**config.mk**
```make
export PLATFORM = ihp-sg13g2
export DESIGN_NAME = fifo_wr_arbiter
export DESIGN_NICKNAME = d
export VERILOG_FILES = /design/src/rtl/fifo_arb_pkg.sv /design/src/rtl/rr_priority_picker.sv /design/src/rtl/fifo_wr_arbiter.sv
export SDC_FILE = /design/constraint.sdc
export NUM_CORES = 1
export LEC_CHECK = 0
export BUFFER_PORTS_ARGS = -buffer_cell sg13g2_buf_2
export CAP_MARGIN = 10
export CORE_AREA = 24 24 87 90
export DETAILED_ROUTE_END_ITERATION = 6
export DIE_AREA = 0 0 111 114
export PLACE_DENSITY = 0.75
export SYNTH_ARGS = -nofsm -noshare
export SYNTH_HDL_FRONTEND = slang
export SYNTH_SLANG_ARGS = --single-unit
```
**constraint.sdc**
```tcl
create_clock -name i_clk -period 2 [get_ports i_clk]
set_clock_uncertainty 0.05 [all_clocks]
set_input_delay 0.3 -clock i_clk [delete_from_list [all_inputs] [get_ports i_clk]]
set_output_delay 0.3 -clock i_clk [all_outputs]
set_load 0.02 [all_outputs]
```
**src/rtl/fifo_arb_pkg.sv**
```systemverilog
// Shared types and width helpers for the FIFO write-port arbiter and its picker.
// Latency: n/a (types and constant functions only).
// Backpressure: n/a.
package fifo_arb_pkg;

  // Arbiter FSM: S_IDLE picks a new winner every cycle, S_BURST keeps the locked owner.
  typedef enum logic [0:0] {
    S_IDLE  = 1'b0,
    S_BURST = 1'b1
  } t_arb_state;

  // Width of a requester index. It is never below one bit, so a port is never zero-width.
  function automatic int f_idx_w(input int n);
    return (n > 1) ? $clog2(n) : 1;
  endfunction

  // Width of the beat counter. It can hold every value from 0 to burst inclusive.
  function automatic int f_cnt_w(input int burst);
    return $clog2(burst + 1);
  endfunction

endpackage

```
**src/rtl/rr_priority_picker.sv**
```systemverilog
// Rotating-priority search: returns the first set request at or after ptr_i, wrapping.
// Latency: purely combinational, zero cycles.
// Backpressure: none; the caller decides what to do with the pick.
// Ports:
//   req_i   : request vector, one bit per requester
//   ptr_i   : highest-priority index for this search
//   idx_o   : index of the winning request (ptr_i when nothing is found)
//   found_o : at least one request bit is set
module rr_priority_picker #(
  parameter int G_N  = 4,
  parameter int G_IW = 2
) (
  input  logic [G_N-1:0]  req_i,
  input  logic [G_IW-1:0] ptr_i,
  output logic [G_IW-1:0] idx_o,
  output logic            found_o
);

  int              cand;
  logic [G_IW-1:0] cand_idx;

  // Walk offsets from furthest to nearest, so the nearest hit to ptr_i is written last and wins.
  always_comb begin
    idx_o    = ptr_i;
    found_o  = 1'b0;
    cand     = 0;
    cand_idx = '0;
    for (int off = G_N - 1; off >= 0; off--) begin
      cand = int'(ptr_i) + off;
      if (cand >= G_N) begin
        cand = cand - G_N;
      end
      cand_idx = G_IW'(cand);
      if (req_i[cand_idx]) begin
        idx_o   = cand_idx;
        found_o = 1'b1;
      end
    end
  end

endmodule

```
**src/rtl/fifo_wr_arbiter.sv**
```systemverilog
// Round-robin arbiter sharing one FIFO write port among G_NUM_REQ valid/ready requesters in bursts.
// Latency: zero-cycle combinational grant and data path; ownership state updates on the clock.
// Backpressure: i_fifo_full deasserts every ready and the write; a stall never uses up burst beats.
// Ports:
//   i_clk, i_rst_n   : clock, synchronous active-low reset
//   i_valid, i_data  : per-requester valid and packed data (requester k at [k*G_WIDTH +: G_WIDTH])
//   o_ready          : per-requester accept (one-hot or zero)
//   i_fifo_full      : FIFO full flag
//   o_fifo_wr        : FIFO write enable
//   o_fifo_data      : FIFO write data
//   o_owner          : selected requester index
//   o_busy           : a burst is locked to o_owner
module fifo_wr_arbiter
  import fifo_arb_pkg::*;
#(
  parameter int G_WIDTH   = 8,
  parameter int G_NUM_REQ = 4,
  parameter int G_BURST   = 4
) (
  input  logic                           i_clk,
  input  logic                           i_rst_n,
  input  logic [G_NUM_REQ-1:0]           i_valid,
  input  logic [G_NUM_REQ*G_WIDTH-1:0]   i_data,
  output logic [G_NUM_REQ-1:0]           o_ready,
  input  logic                           i_fifo_full,
  output logic                           o_fifo_wr,
  output logic [G_WIDTH-1:0]             o_fifo_data,
  output logic [$clog2(G_NUM_REQ)-1:0]   o_owner,
  output logic                           o_busy
);

  localparam int               IDX_W     = f_idx_w(G_NUM_REQ);
  localparam int               CNT_W     = f_cnt_w(G_BURST);
  localparam logic [IDX_W-1:0] LAST_IDX  = IDX_W'(G_NUM_REQ - 1);
  localparam logic [CNT_W-1:0] BURST_MAX = CNT_W'(G_BURST);

  t_arb_state       state_q, state_d;
  logic [IDX_W-1:0] owner_q, owner_d;
  logic [IDX_W-1:0] ptr_q, ptr_d;
  logic [CNT_W-1:0] cnt_q, cnt_d;
  logic [CNT_W-1:0] cnt_inc;

  logic [IDX_W-1:0] pick_idx;
  logic             pick_found;
  logic [IDX_W-1:0] sel;
  logic             sel_vld;
  logic             xfer;

  function automatic logic [IDX_W-1:0] f_next(input logic [IDX_W-1:0] idx);
    return (idx == LAST_IDX) ? '0 : idx + IDX_W'(1);
  endfunction

  rr_priority_picker #(
    .G_N  (G_NUM_REQ),
    .G_IW (IDX_W)
  ) u_picker (
    .req_i   (i_valid),
    .ptr_i   (ptr_q),
    .idx_o   (pick_idx),
    .found_o (pick_found)
  );

  // While idle, the selection is re-evaluated every cycle. When nobody is valid, the last owner stays shown.
  always_comb begin
    sel     = owner_q;
    sel_vld = 1'b0;
    if (state_q == S_BURST) begin
      sel_vld = i_valid[owner_q];
    end else if (pick_found) begin
      sel     = pick_idx;
      sel_vld = 1'b1;
    end
  end

  // Reset gates the handshake directly, because the registers are still stale during the reset cycle.
  assign xfer = i_rst_n & sel_vld & ~i_fifo_full;

  always_comb begin
    o_ready = '0;
    if (xfer) begin
      o_ready[sel] = 1'b1;
    end
  end

  assign o_fifo_wr   = xfer;
  assign o_fifo_data = i_data[int'(sel)*G_WIDTH +: G_WIDTH];
  assign o_owner     = sel;
  assign o_busy      = (state_q == S_BURST);

  always_comb begin
    state_d = state_q;
    owner_d = owner_q;
    ptr_d   = ptr_q;
    cnt_d   = cnt_q;
    cnt_inc = cnt_q + CNT_W'(1);
    case (state_q)
      S_IDLE: begin
        if (pick_found) begin
          // Tracking the pick keeps o_owner stable once the requests go quiet.
          owner_d = pick_idx;
          if (xfer) begin
            if (G_BURST == 1) begin
              ptr_d = f_next(pick_idx);
            end else begin
              state_d = S_BURST;
              cnt_d   = CNT_W'(1);
            end
          end
        end
      end
      S_BURST: begin
        if (!i_valid[owner_q]) begin
          // The owner walked away. Release without a transfer, which costs a one-cycle bubble.
          state_d = S_IDLE;
          ptr_d   = f_next(owner_q);
          cnt_d   = '0;
        end else if (xfer) begin
          if (cnt_inc == BURST_MAX) begin
            state_d = S_IDLE;
            ptr_d   = f_next(owner_q);
            cnt_d   = '0;
          end else begin
            cnt_d = cnt_inc;
          end
        end
        // Valid but full: hold everything. Only an accepted beat counts.
      end
      default: begin
        state_d = S_IDLE;
      end
    endcase
  end

  always_ff @(posedge i_clk) begin
    if (!i_rst_n) begin
      state_q <= S_IDLE;
      owner_q <= '0;
      ptr_q   <= '0;
      cnt_q   <= '0;
    end else begin
      state_q <= state_d;
      owner_q <= owner_d;
      ptr_q   <= ptr_d;
      cnt_q   <= cnt_d;
    end
  end

  a_no_write_when_full: assert property (@(posedge i_clk) disable iff (!i_rst_n)
    o_fifo_wr |-> !i_fifo_full);

  a_ready_onehot0: assert property (@(posedge i_clk) disable iff (!i_rst_n)
    $onehot0(o_ready));

  a_cnt_in_range: assert property (@(posedge i_clk) disable iff (!i_rst_n)
    (state_q == S_BURST) |-> (cnt_q <= BURST_MAX - CNT_W'(1)));

  // A stalled owner must present the same word again, unless it withdraws valid.
  a_owner_data_stable: assert property (@(posedge i_clk) disable iff (!i_rst_n)
    (state_q == S_BURST && i_valid[owner_q] && !xfer) |=>
      (!i_valid[owner_q] || $stable(o_fifo_data)));

endmodule

```
# After elaboration in Yosys (flattened, before gate mapping)
# Index checks and enable logic that the tools add are counted.
# word_totals
output_inout_bits	16
inputBits	39
reg_bits	8
wordCells	84
# classes
magnitude_cmp	11
n_reduce_logical	3
n_eq_ne	7
bitwise_logic	4
add_sub_neg	9
mux	45
shift	1
# op_table
op	n
indexed part select 32 x 6 -> 8 bit	1
2-to-1 mux 2 bit	14
< comparator 2 x 3 -> 1 bit (second input constant)	6
2-to-1 mux 1 bit	17
2-to-1 mux 3 bit	5
binary-select mux 1 bit (select 2 bit)	5
>= comparator 3 bit (second input constant)	3
subtractor 2 x 1 -> 2 bit (second input constant)	4
adder 2 x 2 -> 3 bit (second input constant)	2
!= test 2 bit (second input constant)	3
one-hot mux 3 bit (2 select lines)	1
AND reduction 3 bit	2
2-to-1 mux 4 bit	1
adder 2 x 1 -> 3 bit (second input constant)	1
adder 3 x 1 -> 3 bit (second input constant)	1
== test 3 bit (second input constant)	1
>= comparator 2 x 3 -> 1 bit (second input constant)	1
!= test 3 bit (second input constant)	1
adder 2 x 1 -> 2 bit (second input constant)	1
AND 1 bit	2
demux 1 bit (select 2 bit)	1
== test 2 bit (second input constant)	1
>= comparator 2 x 1 -> 1 bit (second input constant)	1
!= test 2 x 1 -> 1 bit (second input constant)	1
other kinds (3)	4

# Longest topological paths before layout
# Gate-level depths: netlist of run 1.
# logic_depth
ltp_word	16
depth_mapped	8
mapped_depth_nobuf	6

# Hierarchy
# A second synthesis of run 1 with hierarchy kept.
# hier_totals
hier_cells	86
area_unflattened_um2	1478.7
# modules_own_cells
module	cells_each	area_each_um2	n_inst
fifo_wr_arbiter	68	1306.4	1
rr_priority_picker	18	172.4	1

# Worst setup path after synthesis of run 1
# Ideal clock, no wire load.
# synth_path
path_type	input -> output
start	input i_valid[0]
end	output o_fifo_data[0]
n_path_buf	0
arrival_time_ps	1236
cell_stages	6
slack_ps	414
t_required_ps	1650
cell_sequence	or2_1 a22oi_1 nand4_1 nor2b_2 inv_4 mux4_1
# synth_between
elab_chain_cells	9
word_cells_on_any_way	19
classes_between	1 x shift; 18 x mux
# synth_rtl
element	line_no	source
from (decl)	fifo_wr_arbiter.sv:22	input logic [G_NUM_REQ-1:0] i_valid,
binary-select mux 1 bit (select 2 bit)	rr_priority_picker.sv:34	if (req_i[cand_idx]) begin
2-to-1 mux 1 bit (not written as such)	rr_priority_picker.sv:34	
2-to-1 mux 2 bit / 2-to-1 mux 1 bit (equally long branches) (4 in a row)	rr_priority_picker.sv:34	
2-to-1 mux 2 bit * (2 in a row)	--	
via o_owner[0]	fifo_wr_arbiter.sv:28	output logic [$clog2(G_NUM_REQ)-1:0] o_owner,
indexed part select 32 x 6 -> 8 bit *	fifo_wr_arbiter.sv:86	assign o_fifo_data = i_data[int'(sel)*G_WIDTH +: G_WIDTH];
to (decl)	fifo_wr_arbiter.sv:27	output logic [G_WIDTH-1:0] o_fifo_data,
# The timed path passes the listed nets; every way through them passes the cells marked *. The select of a mux whose other input is x is not followed.

# Worst setup path after layout of run 1
# layout_path
start	input i_valid[1]
end	output o_fifo_data[5]
# layout_between
elab_chain_cells	9
word_cells_on_any_way	19
classes_between	1 x shift; 18 x mux
# layout_rtl
element	line_no
binary-select mux 1 bit (select 2 bit)	rr_priority_picker.sv:34
2-to-1 mux 1 bit (not written as such)	rr_priority_picker.sv:34
2-to-1 mux 2 bit / 2-to-1 mux 1 bit (equally long branches) (4 in a row)	rr_priority_picker.sv:34
2-to-1 mux 2 bit * (2 in a row)	--
indexed part select 32 x 6 -> 8 bit *	fifo_wr_arbiter.sv:86
# Every way passes the cells marked *; elsewhere a longest branch is shown, timed or not. The select of a mux whose other input is x is not followed.

==> qor.yml, run 1 <==
status: "finished, final reports clean"
final_antenna_net_count: 0
first_iter_violations: 88
viasPerCell: 5.684
drv_fanout: 0
die_y_um: 114
clkSlewWorstSetupHoldPaths_ps: 40
r2r_slack_ps: 700
synth_cells: 125
ys_types: 29
start_kind: "primary input"
insertion_delay_ps: 160
initial_core_util_pct: 42.13
taps: 0
cts_root_buf: "buf_2"
synth_top_cell_area_share_pct: 24.47
cts_hold_buf: 0
ctsResizeCount: 0
yosys_warnings: 1
grt_pass1_wl_um: 6912
netlist_area_um2: 1602
min_path_type: "reg2reg"
drc_errors: 0
tritoncts: "done"
numPortBuffers: 54
min_period_over_period_pct: 91.64
avgSynthCellArea_um2: 12.82
synth.largest_area_cell: "dfrbpq_1"
netlist_top_cells_area: "dfrbpq_1, mux4_1, nor2_1"
dp_worst_setup_slack_ps: 191.1
overflow: 0
finalWirelength_um: 4703
die_area_um2: 12650
maxCapViolCount: 0
final_max_slew_viol_count: 0
die_w_um: 111
p_per_area_nw_per_um2: 243.0
final_cell_mix: "buf_2, inv_1, nor2_1, o21ai_1, a22oi_1"
hold_start: "cnt_q[2]"
rr_startpoint: "ptr_q[1]"
ir_drop_uv: 2087
setup_viol_count_final: 0
hold_end: "cnt_q[2]"
dp_hpwl_um: 4018
syn_to_final_growth_pct: 38.51
power.leakage_nw: 109.0
num_antenna_cells: 0
seq_area_frac_synth_pct: 24.47
synth_seq_cells: 8
grt_pass1_vias: 1040
core_area_um2: 3803
cts_inserted_buffers: 3
timing.fmax_mhz: 545.6
cp_data_arrival_time_ps: 1480
drtPass1Iterations: 4
ios: 55
worst_slew_pin_slew_ps: 265.8
cp-end-kind: "output port"
fin_nets: 234
nFillCells: 229
place_congestion: 0.5784
layout_commonest_cell: "buf_2"
cts_setup_buffers: 0
hold_viol: 0
critPathRequiredTime_ps: 1650
num_rows: 16
setup_ws_ps: 167.3
fin_crit_ps: 1833
synthFlopType: "dfrbpq_1"
clk_path_buf_depth: 2
slew_headroom_pct: 89.40
rr_worst_depth: 6
critPathKind: "in2out"
grt_max_degree: 9
crit_path_max_fanout: 8
final_core_util_pct: 58.35
setup-tns-final_ps: 0
antenna_found_initial: 0
cts_sinks: 8
hold_depth: 2
h-tree-depth: 1
r2r-end: "owner_q[0]"
rsz0062_at_grt: "false"
grtUsageTotal_pct: 4.963
wl_per_cell_um: 24.37
num_vias: 1097
layout-drive-gt1-share_pct: 33.16
[worst max-delay path by stage]
stage / startpoint / endpoint
final: i_valid[1] / o_fifo_data[5]
after CTS: ptr_q[1] / o_ready[1]
after global placement: i_valid[2] / o_ready[1]
after floorplan: i_valid[0] / o_fifo_data[0]
after global routing: ptr_q[1] / o_fifo_data[5]
after detailed placement: i_valid[2] / o_ready[1]
[cell type report]
type | count | area [µm²] | share of cell area, %
repair buffers | 62 | 573.4 | 25.84
tie cells | 8 | 58.06 | 2.617
flip-flops and latches | 8 | 391.9 | 17.66
inverters | 21 | 119.8 | 5.397
multi-input cells | 91 | 1049 | 47.26
clock buffers | 3 | 27.22 | 1.226
[state kept, by name, summed over array words and instances (netlist names)]
name,cells
cnt_q,3
owner_q,2
ptr_q,2
o_busy,1
[cell families after synthesis]
logic type | count (synthesis) | synth area share (%)
xor gates and xnor gates | 1 | 0.9062
other | 1 | 0.4531
AOI/OAI and AO/OA | 31 | 19.34
and+or+nand+nor | 49 | 27.64
DFF | 8 | 24.47
buffers and inverters | 25 | 9.629
muxes | 10 | 17.56
[worst max-delay path, cell delays in order]
cell,delay [ps]
buf_2,100
nor4_2,260
nor2_2,120
nand4_1,120
nor2b_2,170
buf_1,180
a22oi_1,110
buf_2,120
[where the power goes]
| part | switching [mW] | total, mW | internal (mW) |
|---|---|---|---|
| Clock | 0.0341 | 0.0638 | 0.0296 |
| Sequential | 0.0102 | 0.239 | 0.229 |
| Combinational | 0.119 | 0.236 | 0.117 |
[routing by layer]
layer   wire [µm]  global-route usage [%]
Metal5          0                       0
Metal3       1841                   6.991
Metal2       2744                   13.81
Metal4        118                       0
[Yosys cell counts (2+ instances only)]
cell type	number
a22oi_1	11
mux2_1	5
mux4_1	5
nand4_1	2
dfrbpq_1	8
a21oi_1	5
buf_2	3
nor3_1	2
inv_1	20
nor2_1	17
nor2b_1	6
nand2b_1	2
nand3_1	4
nand2_1	5
or2_1	2
o21ai_1	13
or4_1	2
and2_1	2
[stage by stage]
stage / hold slack, ps / cells / total power, mW / area (µm²)
2_1_floorplan: 199.7 / 132 / 0.3820 / 1653
3_3_place_gp: 218.3 / 187 / 0.4685 / 2163
3_5_place_dp: 232.0 / 187 / 0.4717 / 2163
4_1_cts: 244.9 / 190 / 0.5356 / 2190
5_1_grt: 264.1 / 193 / 0.5723 / 2219
6_report: 239.0 / 193 / 0.5392 / 2219
No activity file was read; power rests on OpenSTA's default activity.
==> run 2, diff against run 1 <==
- clock period: 2 -> 1.89 ns (I/O delays scaled with it)
==> qor.yml, run 2 (synthesis gave the netlist of run 1 again) <==
drv_fanout: 0  # unchanged
h-tree-depth: 1  # unchanged
num_vias: 1077  # -1.8%
grt_pass1_vias: 1044  # +0.38%
start_kind: "primary input"
die_y_um: 114  # unchanged
drtPass1Iterations: 4  # unchanged
cts_sinks: 8  # unchanged
wl_per_cell_um: 24.09  # -1.1%
clk_path_buf_depth: 2  # unchanged
tritoncts: "done"
syn_to_final_growth_pct: 36.01
setup_ws_ps: 129.7  # -37.55 ps
maxCapViolCount: 0  # unchanged
hold_depth: 2  # unchanged
crit_path_start: "i_valid[1]"
hold_viol: 0  # unchanged
overflow: 0  # unchanged
dp_hpwl_um: 4029  # +0.26%
die_w_um: 111  # unchanged
cp-end-kind: "output port"
top_register: "cnt_q"
timing.fmax_mhz: 568.1
fin_nets: 232  # -0.85%
viasPerCell: 5.639  # -0.80%
rsz0062_at_grt: "false"
finalWirelength_um: 4601  # -2.2%
rr_startpoint: "o_busy"
cpPeakStageDelay_ps: 250  # about the same
critPathKind: "in2out"
r2r_slack_ps: 630  # -70 ps
cts_root_buf: "buf_2"
reg_top3: "cnt_q x3, owner_q x2, ptr_q x2"
layout-drive-gt1-share_pct: 31.94  # -1.2 points
grtUsageTotal_pct: 4.840  # -0.12 points
path_cells: "buf_2 > nor4_2 > o21ai_1 > nand3b_1 > buf_1 > mux2_1 > a22oi_1 > buf_2"
worst_slew_pin_slew_ps: 260.4  # -5.377 ps
largest_register_ffs: 3  # unchanged
final_max_slew_viol_count: 0  # unchanged
place_congestion: 0.5665  # -2.1%
hold_start: "cnt_q[2]"
first_iter_violations: 74  # -16%
setup_viol_count_final: 0  # unchanged
grt_max_degree: 9  # unchanged
critPathRequiredTime_ps: 1560  # -90 ps
final_antenna_net_count: 0  # unchanged
cp.buffers_inverters: 3  # unchanged
dp_worst_setup_slack_ps: 130.9  # -60.24 ps
layout_commonest_cell: "buf_2"
ctsResizeCount: 0  # unchanged
crit_family: "buffers and inverters"
whs_ps: 236.3  # -2.673 ps
taps: 0  # unchanged
slew_headroom_pct: 89.62  # +0.21 points
num_antenna_cells: 0  # unchanged
num_rows: 16  # unchanged
initial_core_util_pct: 42.13  # unchanged
cts_inserted_buffers: 3  # unchanged
rr_worst_depth: 5  # -1
cts_hold_buf: 0  # unchanged
core_area_um2: 3803  # unchanged
cp_data_arrival_time_ps: 1430  # -50 ps
fin_crit_ps: 1760
power.leakage_nw: 113.7  # +4.3%
min_path_type: "reg2reg"
antenna_found_initial: 0  # unchanged
grt_pass1_wl_um: 6681  # -3.3%
ir_drop_uv: 1950  # -6.5%
setup-tns-final_ps: 0  # unchanged
r2r-end: "cnt_q[1]"
ios: 55  # unchanged
clkSlewWorstSetupHoldPaths_ps: 50  # about the same
critPathMostFrequentCell: "buf_2"
min_period_over_period_pct: 93.14
p_per_area_nw_per_um2: 255.8  # +5.3%
hold_end: "cnt_q[2]"
worst_path_max_delay_cell: "nor4_2"
cts_setup_buffers: 0  # unchanged
final_cell_mix: "buf_2, inv_1, nor2_1, o21ai_1, a22oi_1"
status: "finished, final reports clean"
die_area_um2: 12650  # unchanged
drc_errors: 0  # unchanged
numPortBuffers: 54  # unchanged
insertion_delay_ps: 150  # about the same
crit_path_max_fanout: 8  # unchanged
==> run 2: layout make-up <==
| type | count | area (µm²) |
|---|---|---|
| repair buffers | 60 | 533.4 |
| tie cells | 8 | 58.06 |
| flip-flops and latches | 8 | 391.9 |
| fillers | 218 | 1624 |
| multi-input cells | 91 | 1049 |
| inverters | 21 | 119.8 |
| clock buffers | 3 | 27.22 |
==> run 2: worst max path at each step <==
stage,endpoint,slack (ps),cells after the start
after global routing,o_fifo_data[4],20,7
after CTS,o_fifo_data[0],110,7
after floorplan,o_fifo_data[0],340,6
final,o_fifo_data[1],130,8
after detailed placement,o_fifo_data[1],130,8
after global placement,o_fifo_data[6],150,8
==> run 2: metrics by stage <==
stage	total power, mW	util (%)	instances	instance area, µm²
after CTS	0.5607	57.11	190	2172
after global placement	0.4899	56.39	187	2145
final	0.5573	57.30	191	2179
after global routing	0.5888	57.30	191	2179
after detailed placement	0.4926	56.39	187	2145
after floorplan	0.4042	-	132	1653
==> run 2: worst reg2reg max path: cells and delay by family (launching register included) <==
kind | cells | stage delay, ps
AOI/OAI and AO/OA | 2 | 340
buffers and inverters | 2 | 310
DFF | 1 | 250
and+or+nand+nor | 1 | 190
==> run 2: routing by layer <==
layer	global-route usage, %	wire length, µm	share of wire, %	up-vias
Metal1	-	-	-	571
Metal3	6.735	1825	40	25
Metal5	0	0	0	-
Metal2	13.58	2676	58	481
Metal4	0	99	2.2	0
==> run 2: power by group <==
group | switching (mW) | total [mW] | internal [mW]
clock | 0.0358 | 0.0672 | 0.0314
combinational | 0.122 | 0.237 | 0.116
sequential | 0.0104 | 0.253 | 0.242
total | 0.168 | 0.557 | 0.389
==> run 3, diff against run 2 <==
- RECOVER_POWER: default -> 50
==> qor.yml, run 3 (synthesis gave the netlist of run 1 again) <==
status: "finished, final reports clean"
die_w_um: 111  # unchanged
setup_ws_ps: 132.9  # +3.208 ps
cts_sinks: 8  # unchanged
p_per_area_nw_per_um2: 255.7  # about the same
wl_metal2_um: 2689  # +0.49%
ir_drop_uv: 1974  # +1.2%
num_antenna_cells: 0  # unchanged
dpl.cell_count: 187  # unchanged
slew_headroom_pct: 89.82  # +0.20 points
worst_slew_pin_slew_ps: 255.3  # -5.053 ps
largest_register_ffs: 3  # unchanged
core_area_um2: 3803  # unchanged
die_y_um: 114  # unchanged
layout-drive-gt1-share_pct: 29.84  # -2.1 points
seq_area_um2: 391.9  # unchanged
power.leakage_nw: 113.4  # -0.28%
grt_pass1_wl_um: 6681  # unchanged
reg_top3: "cnt_q x3, owner_q x2, ptr_q x2"
grt_pass1_vias: 1044  # unchanged
setup_viol_count_final: 0  # unchanged
layout_commonest_cell: "buf_2"
drc_errors: 0  # unchanged
clk_path_buf_depth: 2  # unchanged
timing.fmax_mhz: 569.1  # +0.18%
start_kind: "primary input"
taps: 0  # unchanged
first_iter_violations: 63  # -15%
worst_path_max_delay_cell: "nor4_2"
path_cells: "buf_2 > nor4_2 > o21ai_1 > nand3b_1 > buf_1 > mux2_1 > a22oi_1 > buf_2"
grtUsageTotal_pct: 4.840  # unchanged
place_congestion: 0.5665  # unchanged
hold_viol: 0  # unchanged
nFillCells: 222  # +1.8%
critPathKind: "in2out"
antenna_found_initial: 0  # unchanged
drtPass1Iterations: 4  # unchanged
grt_max_degree: 9  # unchanged
num_rows: 16  # unchanged
setup-tns-final_ps: 0  # unchanged
cts_hold_buf: 0  # unchanged
final_cells: 191  # unchanged
hold_start: "cnt_q[2]"
final_cell_mix: "buf_2, inv_1, nor2_1, o21ai_1, a22oi_1"
initial_core_util_pct: 42.13  # unchanged
crit_path_start: "i_valid[1]"
cts_inserted_buffers: 3  # unchanged
numPortBuffers: 54  # unchanged
wl_per_cell_um: 24.12  # +0.13%
syn_to_final_growth_pct: 35.56
insertion_delay_ps: 150  # about the same
overflow: 0  # unchanged
fin_nets: 232  # unchanged
num_vias: 1085  # +0.74%
multiInputGateArea_um2: 1049  # unchanged
die_area_um2: 12650  # unchanged
crit_path_max_fanout: 8  # unchanged
h-tree-depth: 1  # unchanged
tritoncts: "done"
cpPeakStageDelay_ps: 250  # about the same
final_antenna_net_count: 0  # unchanged
min_path_type: "reg2reg"
top_register: "cnt_q"
ios: 55  # unchanged
finalWirelength_um: 4607  # +0.13%
dp_hpwl_um: 4029  # unchanged
maxCapViolCount: 0  # unchanged
cp_data_arrival_time_ps: 1420  # about the same
fin_total_pwr_mw: 0.5554  # -0.34%
viasPerCell: 5.681  # +0.74%
fin_crit_ps: 1757  # -3.208 ps
cp-end-kind: "output port"
ctsResizeCount: 0  # unchanged
cts_root_buf: "buf_2"
clkSlewWorstSetupHoldPaths_ps: 50  # about the same
wl_metal4_um: 81  # -18%
critPathMostFrequentCell: "buf_2"
critPathRequiredTime_ps: 1560  # about the same
dp_worst_setup_slack_ps: 130.9  # unchanged
min_period_over_period_pct: 92.97  # -0.17 points
final_max_slew_viol_count: 0  # unchanged
rr_startpoint: "o_busy"
metal3_length_um: 1836  # +0.60%
drv_fanout: 0  # unchanged
rsz0062_at_grt: "false"
==> run 3: what timing repair did <==
| item | 4_1_cts | 5_1_grt |
|---|---|---|
| endpoints found under the hold margin | 0 | 0 |
| endpoints found under the setup margin | 0 | 4 |
| setup buffers | 0 | 1 |
==> run 3: final timing paths <==
| path | depth (start not counted) | end | slack [ps] |
|---|---|---|---|
| worst max-delay path | 8 | o_fifo_data[1] | 130 |
| worst min-delay path | 2 | cnt_q[2] | 240 |
| worst max register to register | 5 | cnt_q[1] | 630 |
| worst min register to register | 2 | cnt_q[2] | 240 |
==> run 3: metrics by stage <==
step | instance area [µm²] | utilization, % | hold slack (ps)
3_3_place_gp | 2145 | 56.39 | 219.6
2_1_floorplan | 1653 | - | 199.7
3_5_place_dp | 2145 | 56.39 | 226.2
4_1_cts | 2172 | 57.11 | 241.7
6_report | 2172 | 57.11 | 235.8
5_1_grt | 2172 | 57.11 | 250.2
==> run 3: power by group <==
part           switching, mW  internal, mW  total (mW)
clock network         0.0357        0.0314      0.0672
logic                  0.122         0.114       0.235
registers             0.0104         0.242       0.253
==> run 3: cell type report <==
class	count	area share, %
Sequential cell	8	18.05
Clock buffer	3	1.253
Tie cell	8	2.673
Timing Repair Buffer	60	24.23
Inverter	21	5.514
Multi-Input combinational cell	91	48.29
==> run 3: critical path, delay by kind of cell <==
| kind | cells | cell delay [ps] |
|---|---|---|
| compound gates | 2 | 190 |
| buf+inv | 3 | 410 |
| mux | 1 | 200 |
| simple gates | 2 | 340 |
==> run 3: routing by layer <==
layer   GRT usage [%]  vias to the layer above  part of all wire (%)
Metal1              -                      571                     -
Metal5              0                        -                     0
Metal2          13.58                      491                    58
Metal3          6.735                       23                    40
Metal4              0                        0                   1.8
